<file path="src/rtl/sum_loop_sequencer.sv">
// Start/done Moore controller driving the register-file/adder datapath through the accumulate
// loop. Define ITER_GUARD_EN to stop the loop and flag err once MAX_ITER iterations complete.
`timescale 1ns/1ps
module sum_loop_sequencer #(
   parameter int unsigned ADDR_W   = 3,
   parameter int unsigned CNT_W    = 8,
   parameter int unsigned MAX_ITER = 255
) (
   input  logic              clk,
   input  logic              reset,
   input  logic              start_i,
   input  logic              stop_i,
   input  logic              cmp_le_i,
   output logic              rf_src_sel_o,
   output logic [ADDR_W-1:0] raddr1_o,
   output logic [ADDR_W-1:0] raddr2_o,
   output logic [ADDR_W-1:0] waddr_o,
   output logic              we_o,
   output logic              out_en_o,
   output logic              busy_o,
   output logic              done_o,
   output logic              err_o,
   output logic [CNT_W-1:0]  iter_cnt_o
);

   localparam logic [ADDR_W-1:0] RegR1 = ADDR_W'(1);
   localparam logic [ADDR_W-1:0] RegR2 = ADDR_W'(2);
   localparam logic [ADDR_W-1:0] RegR3 = ADDR_W'(3);

`ifdef ITER_GUARD_EN
   localparam bit GuardEn = 1'b1;
`else
   localparam bit GuardEn = 1'b0;
`endif

   typedef enum logic [3:0] {
      StIdle, StClr1, StClr2, StLd1, StTest, StAcc, StInc, StOut, StDone
   } state_e;

   state_e              state_q, state_d;
   logic                set_err;
   logic                at_cap;
   logic                src_q, src_d;
   logic [ADDR_W-1:0]   raddr1_q, raddr1_d;
   logic [ADDR_W-1:0]   raddr2_q, raddr2_d;
   logic [ADDR_W-1:0]   waddr_q, waddr_d;
   logic                we_q, we_d;
   logic                out_en_q, out_en_d;
   logic                busy_q, busy_d;
   logic                done_q, done_d;
   logic                err_q;
   logic [CNT_W-1:0]    iter_cnt_q;

   assign at_cap = (iter_cnt_q == CNT_W'(MAX_ITER));

   always_comb begin
      state_d = state_q;
      set_err = 1'b0;
      unique case (state_q)
         StIdle: if (start_i) state_d = StClr1;
         StClr1: state_d = StClr2;
         StClr2: state_d = StLd1;
         StLd1:  state_d = StTest;
         StTest: begin
            if (cmp_le_i && GuardEn && at_cap) begin
               state_d = StDone;
               set_err = 1'b1;
            end else if (cmp_le_i) begin
               state_d = StAcc;
            end else begin
               state_d = StDone;
            end
         end
         StAcc:  state_d = StInc;
         StInc:  state_d = StOut;
         StOut:  state_d = StTest;
         StDone: state_d = StIdle;
         default: state_d = StIdle;
      endcase
      // Abort overrides every successor, including the comparator decision.
      if (stop_i && (state_q inside {StClr1, StClr2, StLd1, StTest, StAcc, StInc, StOut})) begin
         state_d = StDone;
         set_err = 1'b1;
      end
   end

   // Outputs are decoded from the next state and registered, so they track state_q exactly.
   always_comb begin
      src_d    = 1'b0;
      raddr1_d = '0;
      raddr2_d = '0;
      waddr_d  = '0;
      we_d     = 1'b0;
      out_en_d = 1'b0;
      busy_d   = (state_d != StIdle);
      done_d   = 1'b0;
      case (state_d)
         StClr1: begin
            waddr_d = RegR1;
            we_d    = 1'b1;
         end
         StClr2: begin
            waddr_d = RegR2;
            we_d    = 1'b1;
         end
         StLd1: begin
            src_d   = 1'b1;
            waddr_d = RegR3;
            we_d    = 1'b1;
         end
         StTest: raddr1_d = RegR1;
         StAcc: begin
            raddr1_d = RegR1;
            raddr2_d = RegR2;
            waddr_d  = RegR2;
            we_d     = 1'b1;
         end
         StInc: begin
            raddr1_d = RegR1;
            raddr2_d = RegR3;
            waddr_d  = RegR1;
            we_d     = 1'b1;
         end
         StOut: begin
            raddr1_d = RegR2;
            out_en_d = 1'b1;
         end
         StDone: done_d = 1'b1;
         default: ;
      endcase
   end

   always_ff @(posedge clk or posedge reset) begin
      if (reset) begin
         state_q    <= StIdle;
         src_q      <= 1'b0;
         raddr1_q   <= '0;
         raddr2_q   <= '0;
         waddr_q    <= '0;
         we_q       <= 1'b0;
         out_en_q   <= 1'b0;
         busy_q     <= 1'b0;
         done_q     <= 1'b0;
         err_q      <= 1'b0;
         iter_cnt_q <= '0;
      end else begin
         state_q  <= state_d;
         src_q    <= src_d;
         raddr1_q <= raddr1_d;
         raddr2_q <= raddr2_d;
         waddr_q  <= waddr_d;
         we_q     <= we_d;
         out_en_q <= out_en_d;
         busy_q   <= busy_d;
         done_q   <= done_d;
         if (state_q == StIdle && start_i) begin
            err_q      <= 1'b0;
            iter_cnt_q <= '0;
         end else begin
            if (set_err) err_q <= 1'b1;
            if (state_q == StOut && iter_cnt_q != {CNT_W{1'b1}}) begin
               iter_cnt_q <= iter_cnt_q + CNT_W'(1);
            end
         end
      end
   end

   assign rf_src_sel_o = src_q;
   assign raddr1_o     = raddr1_q;
   assign raddr2_o     = raddr2_q;
   assign waddr_o      = waddr_q;
   assign we_o         = we_q;
   assign out_en_o     = out_en_q;
   assign busy_o       = busy_q;
   assign done_o       = done_q;
   assign err_o        = err_q;
   assign iter_cnt_o   = iter_cnt_q;

endmodule
</file>
<file path="config.mk">
export PLATFORM = asap7
export DESIGN_NAME = sum_loop_sequencer
export DESIGN_NICKNAME = d
export VERILOG_FILES = /design/src/rtl/sum_loop_sequencer.sv
export SDC_FILE = /design/constraint.sdc
export NUM_CORES = 1
export LEC_CHECK = 0
export ABC_AREA = 1
export BUFFER_PORTS_ARGS = -buffer_cell BUFx4_ASAP7_75t_R
export CORE_MARGIN = 1.5
export CORE_UTILIZATION = 55
export CORNER = TC
export DETAILED_ROUTE_END_ITERATION = 10
export GPL_TIMING_DRIVEN = 0
export PLACE_DENSITY = 0.76
export SETUP_SLACK_MARGIN = 50.0
export SLEW_MARGIN = 20
export SYNTH_ARGS = -nofsm -noshare
export SYNTH_HDL_FRONTEND = slang
export SYNTH_SLANG_ARGS = --single-unit
</file>
<file path="constraint.sdc">
# times in ps, capacitances in fF
create_clock -name clk -period 651 [get_ports clk]
set_input_delay 97.65 -clock clk [delete_from_list [all_inputs] [get_ports clk]]
set_output_delay 97.65 -clock clk [all_outputs]
set_load 2 [all_outputs]
</file>
==> metrics, run 1 <==
run status=completed; initial core utilization=0.570; power density cells=6290 nW/um2; endpoint of the worst hold-timing path=err_o; sink count of the clock tree=22; Vias/cell=5.23; number of unique standard cell types used by synthesis=26; placeable core region=32.8 um2; number of cells traversed by the worst register-to-register path=7; wire length on M4=about 15 um; overall die height=about 9 um; Final Hold Vio Count=0; sw frac=0.447; top-level I/O count=28; horizontal die dimension=just under 9 um; source of the critical timing path=iter_cnt_o[5]; area delta synth->final=26.2%; Core Util, Final=0.720; most frequently used flop master after synthesis=DFFASRHQNx1_ASAP7_75t_R; cell count after synthesis=approximately 130; global-route wire length before repair=~500 um; placer's final routability congestion estimate=around 0.52; pin count of the biggest net entering global routing=23; Ant. Diodes=0; Clk Tree Root Cell=BUFx2_ASAP7_75t_R; number of placement rows=21; die area=77.9 um2; reg2reg setup slack=approximately 380 ps; worst relative slew slack=0.421; PortBufs=24; post-synthesis average cell area=0.139 um2; Leak Pwr=17.9 nW; net switching power=roughly 66 uW; M3 WL=165 um; clock slew at the register clock pins of the worst setup and hold paths=34 ps; Critical Path RT=between 500 and 600 ps; final count of negative-setup-slack endpoints=0; skew final=a little over 4 ps; area occupied by registers=8.34 um2; slew at the pin closest to its max-slew limit=185 ps; initial DRC count=10; reg-to-reg startpoint=state_q[1]; startpoint type of the worst setup path=flop; total of hold buffers inserted after clock tree synthesis=0; number of pins with negative max-slew slack in the final report=0; first-pass iteration count of the detailed router=2; critical path class=flop to primary output; Critical Path AT=around 200 ps; Vias=~1200; TritonCTS clock tree=done; number of filler cells placed in the layout=177; post-CTS setup buffer count=0; netlist area before placement=18.7 um2; Routed WL per cell=1.29 um; yosys warns=1; area used by multi-input combinational logic=a little over 8 um2; proportion of power drawn by combinational gates=0.558; sequential area share after synthesis=0.447; final wirelength=~300 um; wire length on M2=~100 um; final total negative setup slack=0 ps; HPWL reported at the end of detailed placement=between 200 and 250 um; peak fanout along the critical path=5; source-to-sink clock delay at the later pin of the worst-skew pair=47 ps; Worst Hold Depth=1; launch point of the worst hold path=err_o; share of Yosys cell area claimed by the top area cell type=0.447; RSZ-0062 raised after global routing=no; final worst-path cycle share=0.464; hold_ws=between 50 and 60 ps; highest routed layer=M5; worst reg2reg path endpoint=we_o; most common cell in the synthesized netlist=INVx1_ASAP7_75t_R; Worst VDD drop=around 0.0033 V; share of layout cells above drive strength 1=0.288; Int Pwr=roughly 82 uW; Final ANT Viol Nets=0; Num CTS Buffers=3; GRT Total Usage=0.0491; type of destination of the critical path=primary output; number of global-route vias before repair=roughly 1200; post-synth top area cell=DFFASRHQNx1_ASAP7_75t_R; achievable clock frequency=around 3.3 GHz; Commonest cells post-synth=INVx1_ASAP7_75t_R, DFFASRHQNx1_ASAP7_75t_R, NAND2x1_ASAP7_75t_R, OAI21x1_ASAP7_75t_R; total number of nets in the final design=about 190; number of storage elements in the synthesis netlist=22; Min-Delay Path Class=flop to flop; DRC errors left=0; Max H-tree Level=1; post-route minimum period=approximately 300 ps; clock buffer depth=2; # resized after CTS=0; largest cells by area after synthesis=DFFASRHQNx1_ASAP7_75t_R, NAND2x1_ASAP7_75t_R, NAND3x1_ASAP7_75t_R, INVx1_ASAP7_75t_R, OAI21x1_ASAP7_75t_R; async set-or-reset flop fraction in the synthesized netlist=1.00; sequential fraction of design power=0.333; portion of total power attributed to the clock network=0.109; total overflow reported by the global router=0; count of maximum capacitance violations=0
==> power by group through the flow <==
| stage | Clock, mW | Sequential, mW | Combinational (mW) |
|---|---|---|---|
| after floorplan | 0 | 0.0498 | 0.0653 |
| after global placement | 0 | 0.0502 | 0.0828 |
| after detailed placement | 0 | 0.0504 | 0.0835 |
| after CTS | 0.0163 | 0.0494 | 0.0837 |
| after global routing | 0.0171 | 0.0500 | 0.0874 |
| final | 0.0162 | 0.0493 | 0.0827 |
==> worst max-delay path, stage by stage (launching register included) <==
cell and delay (ps):
DFFASRHQNx1_ASAP7_75t_R 79, INVx1_ASAP7_75t_R 40, BUFx4_ASAP7_75t_R 39
==> cells by family (layout without fill, tap and decap cells) <==
logic type,Yosys count,count (layout),share of synthesized area
other cells,2,25,0.00468
fa+ha+maj,1,1,0.00781
compound gates,17,17,0.105
xor+xnor,4,4,0.0343
buf+inv,37,64,0.107
simple gates,51,51,0.295
flops,22,22,0.447
==> state kept, by name, summed over array words and instances (netlist names) <==
register and flops:
rf_src_sel_o 1, waddr_o 2, we_o 1, state_q 3
done_o 1, err_o 1, busy_o 1, raddr1_o 2
iter_cnt_o 8, raddr2_o 2
==> layout by cell type, fill, tap and decap left out, drive strengths merged, types with 4 or more instances in the layout <==
cell	netlist	routed
AND2	4	4
NAND3	8	8
TIEHI	1	22
NAND2	19	19
NOR2	9	9
AOI21	6	6
OAI21	10	10
DFFASRHQN	22	22
BUF	7	34
XOR2	4	4
INV	30	30
==> layout make-up <==
class / instances / area share
Buffer: 7 / 0.0260
Clock buffer: 3 / 0.00928
Inverter: 30 / 0.0588
Multi-Input combinational cell: 73 / 0.350
Sequential cell: 22 / 0.354
Tap cell: 42 / 0.0519
Tie cell: 25 / 0.0464
Timing Repair Buffer: 24 / 0.104
==> worst max path at each step <==
stage                    end  depth (start not counted)
2_1_floorplan           we_o                          7
6_report       iter_cnt_o[5]                          2
3_5_place_dp            we_o                          8
3_3_place_gp            we_o                          8
4_1_cts        iter_cnt_o[5]                          2
5_1_grt        iter_cnt_o[5]                          2
==> stage by stage <==
stage / setup slack [ps] / total power [mW] / area, um2 / cells
2_1_floorplan: 379 / 0.115 / 19.7 / 157
3_3_place_gp: 347 / 0.133 / 23.4 / 223
3_5_place_dp: 347 / 0.134 / 23.4 / 223
4_1_cts: 346 / 0.149 / 23.6 / 226
5_1_grt: 341 / 0.155 / 23.6 / 226
6_report: 349 / 0.148 / 23.6 / 226
==> metal layers <==
layer | GRT usage | vias up
M1 | - | 477
M2 | 0.0911 | 641
M3 | 0.115 | 43
M4 | 0.0169 | 22
M5 | 0.0136 | 0
M6 | 0 | 0
M7 | 0 | -
Note: power is estimated with default switching activity, not from simulation.
==> run 2, diff against run 1 <==
Clock period 651 ps to 310 ps, I/O delays scaled along.
==> metrics, run 2 (synthesis results as in run 1) <==
source-to-sink clock delay at the later pin of the worst-skew pair=between 40 and 50 ps; total of hold buffers inserted after clock tree synthesis=0; power density cells=~14000 nW/um2; global-route wire length before repair=approximately 540 um; first-pass iteration count of the detailed router=2; area delta synth->final=43.6%; clock buffer depth=2; Cell Area, Placed=23.4 um2; PortBufs=24; HPWL reported at the end of detailed placement=248 um; worst relative slew slack=0.420; type of destination of the critical path=flop; Final ANT Viol Nets=0; Critical Path RT=343 ps; pin count of the biggest net entering global routing=23; total overflow reported by the global router=0; Worst VDD drop=0.00829 V; Max H-tree Level=1; reg-to-reg startpoint=state_q[1]; number of global-route vias before repair=approximately 1200; TritonCTS clock tree=done; number of pins with negative max-slew slack in the final report=0; final wirelength=between 300 and 400 um; placer's final routability congestion estimate=about 0.5; post-placement worst setup slack=roughly 38 ps; Num CTS Buffers=3; Vias=~1300; number of cells traversed by the worst register-to-register path=8; Final Hold Vio Count=0; run status=completed; final count of negative-setup-slack endpoints=0; initial DRC count=22; worst reg2reg path endpoint=raddr1_o[0]; reg2reg setup slack=49 ps; overall die height=a little under 9 um; top-level I/O count=28; number of placement rows=21; Routed WL per cell=about 1.4 um; sink count of the clock tree=22; Worst Setup EP=raddr1_o[0]; achievable clock frequency=~3.8 GHz; wire length on M2=123 um; commonest non-fill, non-tap cells in the layout=BUFx3_ASAP7_75t_R, INVx1_ASAP7_75t_R, BUFx4_ASAP7_75t_R; final total negative setup slack=0 ps; skew final=5.47 ps; clock slew at the register clock pins of the worst setup and hold paths=between 30 and 40 ps; die area=77.9 um2; GRT Total Usage=0.0533; Core Util, Final=0.819; total number of nets in the final design=approximately 220; source of the critical timing path=state_q[1]; Min-Delay Path Class=primary input to flop; slew at the pin closest to its max-slew limit=between 150 and 200 ps; RSZ-0062 raised after global routing=yes; post-route minimum period=around 260 ps; Clk Tree Root Cell=BUFx2_ASAP7_75t_R; Leak Pwr=around 24 nW; final worst-path cycle share=0.841; flip-flop count of the largest register, all copies and words added=8; peak fanout along the critical path=5; summed area of non-filler cells in the final layout=26.8 um2; wire length on M4=21 um; critical path class=flop to flop; post-route setup slack=just under 50 ps; placeable core region=~33 um2; DRC errors left=0; share of layout cells above drive strength 1=0.425; Vias/cell=5.14; M3 WL=195 um; count of maximum capacitance violations=0; highest routed layer=M5; startpoint type of the worst setup path=flop; Ant. Diodes=0; horizontal die dimension=roughly 8.8 um; initial core utilization=0.570; post-layout total power=~360 uW; Critical Path AT=294 ps; leading cell type in the layout, fill and taps excluded=BUFx3_ASAP7_75t_R
[run 2: how the worst min path moves through the flow]
stage	to	cells past startpoint	startpoint	slack, ps
finish	done_o	3	cmp_le_i	32
global route	done_o	3	cmp_le_i	29
global placement	err_o	1	err_o	59
detailed placement	err_o	1	err_o	60
CTS	done_o	3	cmp_le_i	32
floorplan	err_o	1	err_o	56
[run 2: power breakdown]
group          switching (mW)  internal [mW]
combinational           0.120          0.107
sequential             0.0140         0.0884
clock                  0.0242         0.0102
total                   0.158          0.205
[run 2: what timing repair did]
action | CTS | global route
setup buffers | 12 | 16
setup endpoints to repair | 15 | 16
pin swaps | 6 | 15
gates resized for setup | 1 | 9
hold endpoints to repair | 0 | 0
[run 2: per-stage QoR]
step                instances  hold slack (ps)
global placement          223             58.5
floorplan                 157             56.5
CTS                       238             32.4
detailed placement        223             59.7
global route              254             28.6
finish                    254             32.0
[run 2: area by class of cell]
cell class                      instances  area [um2]
Tie cell                               25        1.09
Clock buffer                            3       0.219
Fill cell                             155        5.93
Tap cell                               42        1.22
Buffer                                  7       0.612
Timing Repair Buffer                   52        5.07
Sequential cell                        22        8.34
Inverter                               30        1.44
Multi-Input combinational cell         73        8.82
[run 2: critical path, cell delays in order, from the launching register on]
cell and delay (ps):
DFFASRHQNx1_ASAP7_75t_R 83, NAND2x2_ASAP7_75t_R 30, NOR2x1_ASAP7_75t_R 20, OAI21x1_ASAP7_75t_R 27, INVx2_ASAP7_75t_R 15, NAND2x2_ASAP7_75t_R 23, INVx3_ASAP7_75t_R 14, NAND2x1_ASAP7_75t_R 13
AND2x2_ASAP7_75t_R 20
[run 2: routing by layer]
| metal | vias up | GRT usage |
|---|---|---|
| M7 | - | 0 |
| M6 | 0 | 0 |
| M5 | 0 | 0.0157 |
| M4 | 21 | 0.0164 |
| M3 | 59 | 0.114 |
| M2 | 696 | 0.112 |
| M1 | 530 | - |
==> run 3, diff against run 2 <==
Settings changed: ABC_AREA 1 to 0, CORE_UTILIZATION 55 to 54.
Clock period 310 ps to 256 ps, I/O delays scaled along.
==> metrics, run 3 <==
run status=completed; number of storage elements in the synthesis netlist=22; RSZ-0062 raised after global routing=yes; number of placement rows=20; Final ANT Viol Nets=0; largest stage delay on the critical path=80 ps; final wirelength=between 300 and 400 um; netlist area before placement=17.4 um2; M3 WL=around 170 um; M4 layer usage reported by global route=0.0256; total overflow reported by the global router=0; HPWL reported at the end of detailed placement=around 230 um; Clk Tree Root Cell=BUFx2_ASAP7_75t_R; Vias=between 1000 and 1500; number of cells traversed by the worst register-to-register path=6; top-level I/O count=28; Worst VDD drop=~0.012 V; number of global-route vias before repair=1188; critical path class=flop to flop; flip-flop count of the largest register, all copies and words added=8; sequential area share after synthesis=0.480; clock buffer depth=2; PortBufs=24; global-route track usage on M3=0.107; routing layer with the top usage in global route=M2; Max H-tree Level=1; most common cell in the synthesized netlist=INVx1_ASAP7_75t_R; TritonCTS clock tree=done; post-layout total power=approximately 350 uW; type of destination of the critical path=flop; number of pins with negative max-slew slack in the final report=0; commonest non-fill, non-tap cells in the layout=BUFx3_ASAP7_75t_R, DFFASRHQNx1_ASAP7_75t_R, TIEHIx1_ASAP7_75t_R; total number of nets in the final design=roughly 200; clock slew at the register clock pins of the worst setup and hold paths=around 36 ps; count of maximum capacitance violations=0; worst relative slew slack=0.425; Commonest cells post-synth=INVx1_ASAP7_75t_R, DFFASRHQNx1_ASAP7_75t_R, AND2x2_ASAP7_75t_R; yosys warns=1; placeable core region=between 30 and 40 um2; post-synth top area cell=DFFASRHQNx1_ASAP7_75t_R; leading cell type in the layout, fill and taps excluded=BUFx3_ASAP7_75t_R; first-pass iteration count of the detailed router=2; final count of negative-setup-slack endpoints=0; Final Hold Vio Count=0; Num CTS Buffers=3; post-synthesis average cell area=roughly 0.14 um2; largest cells by area after synthesis=DFFASRHQNx1_ASAP7_75t_R, INVx1_ASAP7_75t_R, AND2x2_ASAP7_75t_R, BUFx6f_ASAP7_75t_R, XNOR2x1_ASAP7_75t_R; M2 track demand over resource=0.109; async set-or-reset flop fraction in the synthesized netlist=1.00; startpoint type of the worst setup path=flop; count of non-filler cells in the finished layout=roughly 240; share of layout cells above drive strength 1=0.528; area occupied by registers=~8.3 um2; share of Yosys cell area claimed by the top area cell type=0.480; area used by multi-input combinational logic=between 7 and 8 um2; cell with the largest stage delay on the worst path=DFFASRHQNx1_ASAP7_75t_R; Routed WL per cell=~1.4 um; area delta synth->final=46.8%; DRC errors left=0; kind of cell adding the most delay to the critical path=compound AO/OA/AOI/OAI gates; GRT Total Usage=0.0537; post-route minimum period=242 ps; die area=around 75 um2; cell count after synthesis=around 120; skew final=about 3.7 ps; sink count of the clock tree=22; slew at the pin closest to its max-slew limit=between 150 and 200 ps; initial DRC count=17; CP Cell Sequence=AND2x2 > AO21x1 > AO21x2 > OA211x2 > BUFx6f > OA21x2; achievable clock frequency=around 4.1 GHz; Min-Delay Path Class=primary input to flop; placer's final routability congestion estimate=0.496; number of instances in the placed design=208; wire length on M2=about 120 um; Vias/cell=~5.4; power density cells=13800 nW/um2; final total negative setup slack=0 ps; final worst-path cycle share=0.947; wire length on M4=~32 um; number of unique standard cell types used by synthesis=30; Levels on crit path=6; global-route wire length before repair=roughly 540 um; Critical Path AT=approximately 290 ps; source-to-sink clock delay at the later pin of the worst-skew pair=~47 ps; Critical Path RT=between 300 and 400 ps; buffering stage count on the worst path with inverters included=1; overall die height=8.67 um; Ant. Diodes=0; summed area of non-filler cells in the final layout=~25 um2; peak fanout along the critical path=5; horizontal die dimension=between 8 and 9 um; pin count of the biggest net entering global routing=23; Cell Area, Placed=approximately 22 um2; number of filler cells placed in the layout=133; Leak Pwr=between 20 and 30 nW; most frequently used flop master after synthesis=DFFASRHQNx1_ASAP7_75t_R; Worst Hold Depth=2; initial core utilization=0.573
## run 3: worst register-to-register path, stage by stage (launching register included)
cell	delay, ps
DFFASRHQNx1_ASAP7_75t_R	80
AND2x2_ASAP7_75t_R	30
AO21x1_ASAP7_75t_R	22
AO21x2_ASAP7_75t_R	29
OA211x2_ASAP7_75t_R	39
BUFx6f_ASAP7_75t_R	18
OA21x2_ASAP7_75t_R	22
## run 3: kinds of logic (layout without fill, tap and decap cells)
| family | count (synthesis) | count (layout) | share of synthesized area |
|---|---|---|---|
| AO/OA/AOI/OAI | 19 | 19 | 0.123 |
| buffers and inverters | 34 | 87 | 0.120 |
| XOR/XNOR | 4 | 4 | 0.0395 |
| other | 2 | 25 | 0.00504 |
| flip-flops | 22 | 22 | 0.480 |
| AND/OR/NAND/NOR | 40 | 40 | 0.232 |
## run 3: layout make-up
class                      instances  area share
clock buffer                       4      0.0154
tie                               25      0.0429
tap                               40      0.0458
inverter                          25      0.0503
multi-input combinational         63       0.283
sequential                        22       0.327
buffer                             9      0.0383
timing repair buffer              49       0.197
## run 3: worst paths after layout
path | start | end | slack, ps
setup reg to reg | state_q[2] | raddr2_o[1] | 14
hold / removal | stop_i | done_o | 27
setup / recovery | state_q[2] | raddr2_o[1] | 14
max in group asynchronous | reset | state_q[2] | 185
hold reg to reg | err_o | err_o | 75
min in group asynchronous | reset | iter_cnt_o[0] | 38
## run 3: routing by layer
layer,up-vias,part of all wire
M1,496,-
M2,682,0.37
M3,92,0.50
M4,14,0.096
M5,0,0.036
M6,0,0
M7,-,0
## run 3: repair_timing
item | 4_1_cts | 5_1_grt
pin swaps | 5 | 9
endpoints found under the hold margin | 0 | 0
setup buffers | 17 | 8
hold buffers | 0 | 0
setup endpoints to repair | 24 | 29
gates resized for setup | 22 | 13
## run 3: where the power goes
part	switching, mW	leakage, nW	internal, mW
combinational	0.0916	22.3	0.0996
sequential	0.00813	3.27	0.0971
clock	0.0296	0.443	0.0252
## run 3: per-stage QoR
step | hold WS, ps | utilization | setup WS, ps
3_5_place_dp | 61.7 | 0.725 | 5.40
6_report | 26.8 | 0.840 | 13.6
2_1_floorplan | 56.3 | - | 16.2
3_3_place_gp | 61.2 | 0.725 | 8.77
4_1_cts | 25.2 | 0.806 | 14.2
5_1_grt | 23.5 | 0.840 | 7.25
